[src/rtl/pc_seq.sv]
// Program-counter sequencer: steps the fetch address, redirects on taken
// branches/jumps with a one-cycle flush bubble, and parks in HALT until reset.
module pc_seq #(
  parameter int unsigned          DATAWIDTH = 32,
  parameter logic [DATAWIDTH-1:0] RESET_PC  = {DATAWIDTH{1'b0}},
  parameter int unsigned          STEP      = 4
) (
  input  logic                 clk_i,
  input  logic                 rst_i,
  input  logic                 ready_i,
  input  logic                 br_valid_i,
  input  logic                 jump_i,
  input  logic                 cond_i,
  input  logic                 neg_i,
  input  logic [DATAWIDTH-1:0] target_i,
  input  logic                 halt_i,
  output logic [DATAWIDTH-1:0] pc_o,
  output logic                 pc_valid_o,
  output logic                 flush_o,
  output logic                 taken_o,
  output logic                 align_err_o
);

  typedef enum logic [1:0] {
    S_IDLE  = 2'd0,
    S_RUN   = 2'd1,
    S_FLUSH = 2'd2,
    S_HALT  = 2'd3
  } state_t;

  localparam logic [DATAWIDTH-1:0] W_STEP = DATAWIDTH'(STEP);

  state_t               r_state;
  logic [DATAWIDTH-1:0] r_pc;
  logic                 r_pc_valid;
  logic                 r_flush;
  logic                 r_taken;
  logic                 r_align_err;

  state_t               w_next_state;
  logic [DATAWIDTH-1:0] w_next_pc;
  logic                 w_take;
  logic                 w_taken;
  logic                 w_align_err;

  assign w_take = br_valid_i & (jump_i | (cond_i ^ neg_i));

  // Next-state and next-PC selection; branch resolution only matters in RUN.
  always_comb begin
    w_next_state = r_state;
    w_next_pc    = r_pc;
    w_taken      = 1'b0;
    w_align_err  = 1'b0;
    case (r_state)
      S_IDLE: begin
        if (halt_i) begin
          w_next_state = S_HALT;
        end else begin
          w_next_state = S_RUN;
        end
      end
      S_RUN: begin
        if (w_take) begin
          // A halt in the same cycle still redirects, but lands in HALT.
          w_next_pc    = {target_i[DATAWIDTH-1:2], 2'b00};
          w_taken      = 1'b1;
          w_align_err  = |target_i[1:0];
          w_next_state = halt_i ? S_HALT : S_FLUSH;
        end else if (halt_i) begin
          w_next_state = S_HALT;
        end else if (ready_i) begin
          w_next_pc    = r_pc + W_STEP;
        end else begin
          w_next_pc    = r_pc;
        end
      end
      S_FLUSH: begin
        if (halt_i) begin
          w_next_state = S_HALT;
        end else begin
          w_next_state = S_RUN;
        end
      end
      S_HALT: begin
        w_next_state = S_HALT;
      end
      default: begin
        w_next_state = S_IDLE;
      end
    endcase
  end

  // State and registered outputs; valid is pre-decoded from the next state.
  always_ff @(posedge clk_i) begin
    if (rst_i) begin
      r_state     <= S_IDLE;
      r_pc        <= RESET_PC;
      r_pc_valid  <= 1'b0;
      r_flush     <= 1'b0;
      r_taken     <= 1'b0;
      r_align_err <= 1'b0;
    end else begin
      r_state     <= w_next_state;
      r_pc        <= w_next_pc;
      r_pc_valid  <= (w_next_state == S_RUN);
      r_flush     <= w_taken;
      r_taken     <= w_taken;
      r_align_err <= w_align_err;
    end
  end

  assign pc_o        = r_pc;
  assign pc_valid_o  = r_pc_valid;
  assign flush_o     = r_flush;
  assign taken_o     = r_taken;
  assign align_err_o = r_align_err;

endmodule

[config.mk]
export PLATFORM = ihp-sg13g2
export DESIGN_NAME = pc_seq
export DESIGN_NICKNAME = d
export VERILOG_FILES = /design/src/rtl/pc_seq.sv
export SDC_FILE = /design/constraint.sdc
export NUM_CORES = 1
export LEC_CHECK = 0
export ABC_AREA = 1
export BUFFER_PORTS_ARGS = -buffer_cell sg13g2_buf_2
export CAP_MARGIN = 20
export CORE_UTILIZATION = 25
export CTS_CLUSTER_DIAMETER = 50
export DETAILED_ROUTE_END_ITERATION = 10
export GPL_TIMING_DRIVEN = 0
export RECOVER_POWER = 100
export SLEW_MARGIN = 20
export SYNTH_ARGS = -nofsm -noshare
export SYNTH_HDL_FRONTEND = slang
export SYNTH_SLANG_ARGS = --single-unit
[constraint.sdc]
create_clock -name clk_i -period 3.9 [get_ports clk_i]
set_clock_uncertainty 0.1 [all_clocks]
set_input_delay 0.78 -clock clk_i [delete_from_list [all_inputs] [get_ports clk_i]]
set_output_delay 0.78 -clock clk_i [all_outputs]
set_load 0.02 [all_outputs]
## Word-level counts from Yosys, hierarchy flattened

Index checks and enable logic that the tools add are counted.

- Flip-flop bits (word level): 37
- Input bits: 40
- Logic and storage cells: 32

- $add $sub $neg: 1
- Equality and inequality tests: 5
- Muxes and demuxes: 9
- Bitwise operators: 5
- Reduce and logical (&&, ||, !) cells: 7

Operators by type and width:

| cell | number |
|---|---|
| 2-to-1 mux 32 bit | 3 |
| adder 32 x 3 -> 32 bit, second input constant | 1 |
| 2-to-1 mux 2 bit | 3 |
| case mux 2 bit (3 select lines) | 1 |
| OR reduction 2 bit | 3 |
| equality test 2 x 1 -> 1 bit, second input constant | 2 |
| equality test 2 bit, second input constant | 2 |
| AND reduction 3 bit | 1 |
| OR reduction 3 bit | 1 |
| zero test 2 bit | 1 |
| 2-to-1 mux 1 bit | 2 |
| inequality test 2 x 1 -> 1 bit, second input constant | 1 |
| inverter 1 bit | 2 |
| nonzero test 2 bit | 1 |
| AND 1 bit | 1 |
| bitwise OR 1 bit | 1 |
| bitwise XOR 1 bit | 1 |

## Logic depth before layout (Yosys ltp)

Gate-level depths: netlist (run 1).

- Word-level depth: 6
- Gate-level depth with buffers: 15
- Depth with buffers taken out: 15

## Worst setup path before layout (run 1)

Ideal clock, no wire load.

- Path type: register -> register
- From: register r_pc[3] (netlist: pc_o[3])
- To: register r_pc[28] (netlist: pc_o[28])
- Data arrival time: 2.274 ns
- Setup slack: 1.400 ns
- Cell stages (with the launch flop): 15
- Buffers on the path: 0
- Clock period less this slack: 2.500 ns
- Cells stage by stage: dfrbpq_1 > nand3_1 > nor3_2 > nand4_1 > nor3_2 > nand4_1 > nor3_2 > nand4_1 > nor3_2 > nand4_1 > nor3_2 > nand2_2 > xnor2_1 > o21ai_1 > a21oi_1

- Cells in the longest elaborated chain, start to end: 4

RTL lines:

| item | RTL line | source |
|---|---|---|
| from (decl) | 34 | `logic [DATAWIDTH-1:0] r_pc;` |
| from (signal assigned) | 104 | `r_pc <= w_next_pc;` |
| adder 32 x 3 -> 32 bit | 72 | `w_next_pc = r_pc + W_STEP;` |
| 2-to-1 mux 32 bit | 71 | `end else if (ready_i) begin` |
| 2-to-1 mux 32 bit | 69 | `end else if (halt_i) begin` |
| 2-to-1 mux 32 bit | 63 | `if (w_take) begin` |

No other way between the ends. The select of a mux whose other input is x is not followed.
A chain may end at the register's enable or synchronous reset.

## Worst setup path after layout (run 1)

Same ends and word-level chain as after synthesis.

==> out/results.txt, run 1 <==
status: completed
GR Util All Layers: 5.439%
worst hold path type: reg2reg
final hold viol count: 0
Metal3 Routed Length: 4.330 mm
TritonRoute pass-1 iters: 4
PnR worst setup slack: 707.4 ps
HPWL after detailed placement: 8.199 mm
WL Metal2: 5.245 mm
Initial Util: 25.74%
Worst setup SP type: flop
dpl ws: 898.4 ps
synthesis-stage register bit count: 35
cts hold-fix bufs: 0
CP Data Required Time: 3910 ps
worst reg2reg startpoint: pc_o[3]
mapped cell area: 0.003856 mm2
Metal4 WL post-DR: 347 um
clk root buf: buf_4
leakage: 0.6323 uW
Tcrit/Tclk final: 81.86%
FP Rows: 32
most frequent cells in the layout: buf_1 (68), nand2_1 (38), a21oi_1 (38)
Area Growth Syn to Fin: 28.61%
syn_area_per_cell: 14.33 um2
max_cap viols: 0
Critical Path Sink Type: flop
Distinct cells, synth: 23
Clock transition at path regs: 50 ps
peak supply drop: 3.708 mV
YS warnings: 1
CTS tree: done
CP max FO: 8
first-pass GRT wire length: 15.10 mm
core area: 0.01498 mm2
R2R cell count: 14
setup bufs post-CTS: 0
Antenna Nets Post-Route: 0
power density over the cells: 163.1 mW/mm2
min cycle time layout: 3193 ps
Top Ports: 76
final wirelength: 9.923 mm
drt wl/cell: 24.44 um
Crit Path Class: reg2reg
post_cts resized: 0
RSZ-0062 raised after global routing: false
final estimated routing congestion in global placement: 0.5003
antenna violations before repair: 0
clock latency on the worst-skew pair: 230 ps
Slew HR: 88.49%
via/cell ratio: 5.379
share of cells above drive strength 1: 12.56%
Vias: 2184
H-tree Lvls: 3
r2r setup slk: 710 ps
Num CTS Buffers: 9
# diodes: 0
TNS Setup: 0 ps
tap cells: 0
Max Fclk: 313.2 MHz
DRC viols: 0
DIE AREA: 0.02534 mm2
crit path DAT: 3200 ps
Worst R2R End: pc_o[28]
hold worst-path end: pc_o[4]
max-fanout violation count: 0
commonest non-fill, non-tap cell in the layout: buf_1
largest net degree at the start of global routing: 9
fin util: 33.10%
grt total ovfl: 0
vias in the first global route: 2197
clock sinks: 35
final setup fails: 0
maximum clock path buffer count: 2
pins over their slew limit: 0
worst hold stages: 2
Final #Nets: 443
worst hold start: pc_o[4]
post-synthesis cell count: 269
sequential fraction of the synthesis area: 44.47%
PortBufs: 72
DR iter-0 viols: 141
Tightest Pin Transition: 288.6 ps
die height: 159.2 um
Chip Width: 159.2 um
## Yosys cell counts
cell	number	share of area (%)
nor3_2	5	2.1
nor2_1	8	1.5
tiehi	1	0.19
tielo	1	0.19
o21ai_1	32	7.5
nand2b_1	6	1.4
buf_4	1	0.38
nand2_1	38	7.2
nand3_1	5	1.2
nor2b_1	9	2.1
xor2_1	3	1.1
dfrbpq_1	35	44
xnor2_1	10	3.8
inv_1	26	3.7
a221oi_1	7	2.6
buf_1	17	3.2
or3_1	1	0.33
and3_1	2	0.66
a21oi_1	38	8.9
nor3_1	1	0.24
nand2_2	1	0.28
nand4_1	7	2.0
a21o_1	15	4.9
## power by group
part | internal, uW | switching, uW
Sequential | 507 | 9.76
Combinational | 40.2 | 66.4
Clock | 88.5 | 96.4
## per-stage QoR
| stage | power [uW] | hold WS, ps | cell area [um2] | std cells |
|---|---|---|---|---|
| CTS | 821.1 | 217.4 | 5037 | 406 |
| floorplan | 583.0 | 230.9 | 4110 | 304 |
| global placement | 626.7 | 207.6 | 4763 | 376 |
| detailed placement | 634.6 | 205.2 | 4879 | 392 |
| finish | 809.0 | 214.1 | 4959 | 406 |
| global route | 844.1 | 251.5 | 4959 | 406 |
## layer usage
| layer | global-route usage [%] | vias up | part of all wire (%) |
|---|---|---|---|
| Metal4 | 0.3908 | 0 | 3.5 |
| Metal5 | 0 | - | 0 |
| Metal1 | - | 1172 | - |
| Metal3 | 8.379 | 49 | 44 |
| Metal2 | 13.66 | 963 | 53 |
## worst max path at each step
stage,cells after the start,from,to,slack (ps)
CTS,14,pc_o[3],pc_o[30],870
global placement,14,pc_o[3],pc_o[28],960
global route,14,pc_o[3],pc_o[28],270
floorplan,14,pc_o[3],pc_o[28],1400
finish,14,pc_o[3],pc_o[28],710
detailed placement,14,pc_o[3],pc_o[28],900
## sequential cells by signal (all words and copies together), names as in the netlist
register / flops
align_err_o: 1
r_state: 2
pc_valid_o: 1
pc_o: 30
taken_o: 1
## area by class of cell
class,count,area [um2]
Fill cell,1054,10020
Sequential cell,35,1715
Inverter,26,141.5
Clock inverter,5,27.22
Buffer,18,137.9
Tie cell,37,268.5
Multi-Input combinational cell,188,1833
Timing Repair Buffer,88,705.8
Clock buffer,9,130.6
## critical path, cell delays in order, from the launching register on
cell and delay (ps):
dfrbpq_1 230, nand3_1 180, nor3_1 210, nand4_1 250, nor3_2 160, nand4_1 220
nor3_1 270, nand4_1 300, nor3_2 240, nand4_1 250, nor3_2 290, nand2_2 110
xnor2_1 110, o21ai_1 90, a21oi_1 70
## kinds of logic after synthesis
logic type                Yosys count  share of synthesized area (%)
AOI/OAI and AO/OA                  92                          24.05
other                               2                         0.3765
buffers and inverters              44                          7.247
and+or+nand+nor                    83                          18.96
DFF                                35                          44.47
xor gates and xnor gates           13                          4.894
Note: power is estimated with default switching activity, not from simulation.
==> run 2: changes to the inputs <==
Settings changed: ABC_AREA 1 to 0.
Clock period 3.9 ns to 2.7 ns, I/O delays scaled along.
==> run 2 against run 1 <==
Net effect:
- combinational power grew 52%
- largest cell class unchanged
- critical endpoint is now pc_o[20]
- flip-flop and latch count did not move
- cell area increased by 10%
- critical path depth is 6 lower
- total power is 45% higher
- setup slack worse by 76 ps
- hold slack gained 7.7 ps
==> out/results.txt, run 2 <==
CP peak stage delay: 340 ps (+40 ps)
post_cts resized: 0 (unchanged)
cts hold-fix bufs: 0 (unchanged)
crit path DAT: 2050 ps (-1150 ps)
Worst R2R End: pc_o[29]
final setup fails: 0 (unchanged)
HPWL after detailed placement: 10.71 mm (+31%)
top-count cell post-synth: o21ai_1
clock power share: 22.9% (about the same)
DRC viols: 0 (unchanged)
PnR worst setup slack: 631.7 ps (-75.70 ps)
tap cells: 0 (unchanged)
first-pass GRT wire length: 19.92 mm (+32%)
TNS Setup: 0 ps (unchanged)
status: completed
sequential fraction of the synthesis area: 39.16% (-5.3 points)
Chip Width: 167.3 um (+5.1%)
Distinct cells, synth: 31 (+35%)
slowest stage cell on the critical path: nor2_1
footprint of the multi-input gates: 0.002335 mm2 (+27%)
DR iter-0 viols: 213 (+51%)
pins over their slew limit: 0 (unchanged)
Initial Util: 25.81% (+0.069 points)
Num CTS Buffers: 9 (unchanged)
max-fanout violation count: 0 (unchanged)
FF/Latch Area: 0.001715 mm2 (unchanged)
DIE AREA: 0.02800 mm2 (+11%)
core area: 0.01696 mm2 (+13%)
Final #Nets: 491 (+11%)
Worst setup SP type: primary input
DP Area: 0.005418 mm2 (+11%)
Psw: 261.0 uW (+51%)
setup bufs post-CTS: 0 (unchanged)
peak supply drop: 1.812 mV (-51%)
worst hold path type: reg2reg
Critical Path Sink Type: flop
CP max FO: 8 (unchanged)
YS warnings: 1 (unchanged)
Vias: 2877 (+32%)
combinational share of power: 13.9% (+0.7 points)
Max Fclk: 483.5 MHz
hold worst-path end: pc_o[31]
dpl ws: 481.8 ps (-416.6 ps)
max_cap viols: 0 (unchanged)
worst hold stages: 2 (unchanged)
RSZ-0062 raised after global routing: false
Antenna Nets Post-Route: 0 (unchanged)
H-tree Lvls: 3 (unchanged)
Slew HR: 83.76% (-4.7 points)
Flop pwr share: 63.2% (-0.7 points)
cell-internal power: 911.6 uW (+43%)
Yosys top cell area share: 39.16% (-5.3 points)
R2R cell count: 10 (-4)
post-synthesis cell count: 315 (+17%)
via/cell ratio: 6.337 (+18%)
min cycle time layout: 2068 ps
power density over the cells: 214.5 mW/mm2 (+32%)
mapped cell area: 0.004378 mm2 (+14%)
Area Growth Syn to Fin: 24.91%
FP Rows: 34 (+6.3%)
worst hold start: pc_o[31]
grt total ovfl: 0 (unchanged)
leakage: 0.7231 uW (+14%)
worst reg2reg startpoint: pc_o[2]
share of cells above drive strength 1: 11.45% (-1.1 points)
clock latency on the worst-skew pair: 230 ps (about the same)
r2r setup slk: 850 ps (+140 ps)
Top Ports: 76 (unchanged)
synth top area cells: dfrbpq_1 (39%), o21ai_1 (9.5%), a21oi_1 (6.6%)
TritonRoute pass-1 iters: 4 (unchanged)
Crit Path Class: in2reg
# diodes: 0 (unchanged)
Commonest cells post-synth: o21ai_1 (46), dfrbpq_1 (35), a21oi_1 (32), buf_1 (20)
vias in the first global route: 2758 (+26%)
clk root buf: buf_4
maximum clock path buffer count: 2 (unchanged)
final hold viol count: 0 (unchanged)
Clock transition at path regs: 40 ps (about the same)
PortBufs: 73 (+1.4%)
Tcrit/Tclk final: 76.60%
Largest register FFs: 30 (unchanged)
Tightest Pin Transition: 407.1 ps (+118.5 ps)
final estimated routing congestion in global placement: 0.5045 (+0.84%)
clock sinks: 35 (unchanged)
FILL cells: 1198 (+14%)
antenna violations before repair: 0 (unchanged)
Net Sw Frac: 22.24% (+0.91 points)
syn_area_per_cell: 13.90 um2 (-3.0%)
Synth area leader: dfrbpq_1
most frequent cell on the critical path: buf_1
drt wl/cell: 29.48 um (+21%)
Post-synth top flop: dfrbpq_1
CP Data Required Time: 2680 ps (-1230 ps)
CTS tree: done
critical-path cell list: buf_1 > nor2b_1 > o21ai_1 > nor2_1 > buf_1 > buf_1 > o21ai_1 > a221oi_1
Design Area, Final: 0.005469 mm2 (+10%)
GR Util All Layers: 6.458% (+1.0 points)
most frequent cells in the layout: buf_1 (76), o21ai_1 (46), buf_2 (37)
largest net degree at the start of global routing: 9 (unchanged)
final wirelength: 13.38 mm (+35%)
Worst Setup SP: ready_i
commonest non-fill, non-tap cell in the layout: buf_1
die height: 167.3 um (+5.1%)
synthesis-stage register bit count: 35 (unchanged)
==> run 2: logic make-up after synthesis <==
group	count (synthesis)	share of synthesized area (%)
buffers and inverters	39	7.004
XOR/XNOR	2	0.6631
other	2	0.3316
flip-flops	35	39.16
multiplexers	3	1.243
AO/OA/AOI/OAI	100	22.58
AND/OR/NAND/NOR	134	29.01
==> run 2: cell type report <==
type / instances / share of cell area (%)
Tie cell: 37 / 4.910
Buffer: 24 / 3.484
Sequential cell: 35 / 31.35
Clock inverter: 5 / 0.4977
Multi-Input combinational cell: 239 / 42.70
Inverter: 15 / 1.493
Clock buffer: 9 / 2.389
Timing Repair Buffer: 90 / 13.17
==> run 2: metrics by stage <==
stage	utilization (%)	std cells	total power, uW	hold WS (ps)
after detailed placement	31.94	440	916.7	214.3
after global routing	32.24	454	1219	254.0
after CTS	32.87	454	1182	227.3
after floorplan	-	350	835.5	209.6
after global placement	31.21	423	903.4	211.5
final	32.24	454	1173	221.9
==> run 2: layer usage <==
layer	vias up	wire, um	global-route usage (%)
Metal2	1338	6536	16.73
Metal4	4	884	0.2763
Metal1	1401	-	-
Metal5	-	34	0
Metal3	134	5929	9.685
==> run 2: worst max-delay path by stage <==
stage | to
after floorplan | pc_o[20]
after global placement | pc_o[20]
after detailed placement | pc_o[20]
after CTS | pc_o[20]
after global routing | pc_o[20]
final | pc_o[20]
==> run 2: critical path: cells and delay by family <==
kind                   cells  cell delay (ps)
and+or+nand+nor            2              520
AOI/OAI and AO/OA          3              550
buffers and inverters      3              460
==> run 2: power groups by stage <==
| stage | sequential [uW] | combinational, uW | clock [uW] |
|---|---|---|---|
| after global placement | 751 | 153 | 0 |
| after detailed placement | 751 | 166 | 0 |
| after CTS | 742 | 167 | 273 |
| final | 742 | 163 | 269 |
| after global routing | 743 | 180 | 296 |
| after floorplan | 758 | 77.0 | 0 |
==> run 3: changes to the inputs <==
Settings changed: ABC_AREA 0 to 1.
Clock period 2.7 ns to 2.2 ns, I/O delays scaled along.
==> run 3 against run 2 <==
Net effect:
- the run now ends with negative setup slack unresolved
- cell count fell by 2.2%
- total power rose by 24%
- hold slack improved by 2.6 ps
- clock power rose by 26%
- clock-buffer cell count rose by 2
- routed wire length fell by 21%
- critical path type is now reg2reg
- largest cell class unchanged
==> out/results.txt, run 3 (synthesized netlist as in run 1, its figures left out) <==
status: finished with violations
failing checks: negative setup slack
max_cap viols: 0 (unchanged)
Design Area, Final: 0.005313 mm2 (-2.9%)
via/cell ratio: 5.171 (-18%)
most frequent cell on the critical path: nor3_2
Post-Place Cells: 392 (-11%)
Max Fclk: 430.8 MHz
critical-path cell list: nand3_1 > nor3_2 > nand4_1 > nor3_2 > nand4_1 > buf_2 > nor3_2 > nand4_1 > nor3_2 > nand4_1 > nor3_2 > buf_8 > nand2_2 > xnor2_1 > o21ai_1 > a21oi_1
Final #Nets: 479 (-2.4%)
final hold slack: 224.5 ps (+2.603 ps)
share of cells above drive strength 1: 16.44% (+5.0 points)
cts hold-fix bufs: 0 (unchanged)
fin cells: 444 (-2.2%)
GR Util All Layers: 5.914% (-0.54 points)
CP Data Required Time: 2200 ps (-480 ps)
Tcrit/Tclk final: 105.5%
Slew HR: 91.47% (+7.7 points)
H-tree Lvls: 3 (unchanged)
final setup fails: 6 (+6)
Clock transition at path regs: 50 ps (about the same)
PortBufs: 72 (-1.4%)
RSZ-0062 raised after global routing: true
pins over their slew limit: 0 (unchanged)
Chip Width: 159.2 um (-4.9%)
clock sinks: 35 (unchanged)
DP Area: 0.004884 mm2 (-9.8%)
max-fanout violation count: 0 (unchanged)
DIE AREA: 0.02534 mm2 (-9.5%)
most frequent cells in the layout: buf_1 (94), buf_2 (48), nand2_1 (36), a21oi_1 (36), tiehi (35)
Metal4 Usage GRT: 0.4441% (+0.17 points)
tap cells: 0 (unchanged)
clk root buf: buf_4
maximum clock path buffer count: 2 (unchanged)
PnR Total Power: 1453 uW (+24%)
Metal3 global-route usage: 9.111% (-0.57 points)
Critical Path Sink Type: flop
# diodes: 0 (unchanged)
Largest register FFs: 30 (unchanged)
TritonRoute pass-1 iters: 4 (unchanged)
worst hold path type: reg2reg
drt wl/cell: 23.77 um (-19%)
Top Ports: 76 (unchanged)
FP Rows: 32 (-5.9%)
peak supply drop: 3.159 mV (+74%)
CP peak stage delay: 190 ps (-150 ps)
largest net degree at the start of global routing: 9 (unchanged)
DRC viols: 0 (unchanged)
final estimated routing congestion in global placement: 0.5031 (-0.28%)
Worst setup SP type: flop
CP max FO: 8 (unchanged)
power density over the cells: 273.5 mW/mm2 (+27%)
GR peak layer: Metal2
slowest stage cell on the critical path: dfrbpq_2
min cycle time layout: 2321 ps
final wirelength: 10.55 mm (-21%)
leakage: 0.6154 uW (-15%)
Area Growth Syn to Fin: 37.79%
final hold viol count: 0 (unchanged)
die height: 159.2 um (-4.9%)
DR iter-0 viols: 119 (-44%)
clock latency on the worst-skew pair: 230 ps (about the same)
PnR worst setup slack: -121.0 ps (-752.8 ps)
GR Util Metal2: 14.83% (-1.9 points)
Num CTS Buffers: 9 (unchanged)
Tightest Pin Transition: 213.9 ps (-193.2 ps)
Initial Util: 25.74% (-0.069 points)
Vias: 2296 (-20%)
first-pass GRT wire length: 16.64 mm (-16%)
core area: 0.01498 mm2 (-12%)
Antenna Nets Post-Route: 0 (unchanged)
crit path DAT: 2320 ps (+270 ps)
Crit Path Class: reg2reg
antenna violations before repair: 0 (unchanged)
commonest non-fill, non-tap cell in the layout: buf_1
CTS tree: done
grt total ovfl: 0 (unchanged)
vias in the first global route: 2405 (-13%)
HPWL after detailed placement: 8.214 mm (-23%)
[run 3: worst max-delay path: cells and delay by family, from the launching register on]
family,cells,cell delay (ps)
simple gates,11,1400
buf+inv,2,220
flops,1,190
compound gates,2,170
xor+xnor,1,100
[run 3: metal layers]
layer,up-vias,wire [um]
Metal1,1250,-
Metal2,987,5554
Metal3,59,4619
Metal4,0,378
Metal5,-,0
[run 3: power breakdown]
group / switching [uW] / total (uW) / internal (uW)
clock: 172 / 340 / 167
combinational: 123 / 197 / 74.9
sequential: 16.4 / 916 / 900
[run 3: final timing paths]
kind / from / to / slack [ps] / depth (start not counted)
setup reg to reg: pc_o[2] / pc_o[28] / -120 / 16
setup / recovery: pc_o[2] / pc_o[28] / -120 / 16
hold / removal: pc_o[6] / pc_o[6] / 220 / 2
hold reg to reg: pc_o[6] / pc_o[6] / 220 / 2
[run 3: cell type report]
class | count | area, um2
clock inverter | 5 | 27.22
tie | 37 | 268.5
fill | 1026 | 9667
buffer | 18 | 137.9
sequential | 35 | 1720
timing repair buffer | 124 | 1003
inverter | 26 | 141.5
clock buffer | 11 | 145.2
multi-input combinational | 188 | 1869
[run 3: timing repair]
item                       4_1_cts  5_1_grt
gates resized for setup          3        6
pin swaps                       11       12
setup buffers                   51       16
setup endpoints to repair       12       19
[run 3: through the flow]
| stage | util [%] | TNS [ps] | setup WS, ps |
|---|---|---|---|
| 2_1_floorplan | - | -1291 | -252.5 |
| 3_3_place_gp | 31.83 | -4935 | -716.6 |
| 3_5_place_dp | 32.61 | -5908 | -800.2 |
| 4_1_cts | 36.35 | -2922 | -286.4 |
| 5_1_grt | 35.47 | -2101 | -352.4 |
| 6_report | 35.47 | -570.1 | -121.0 |
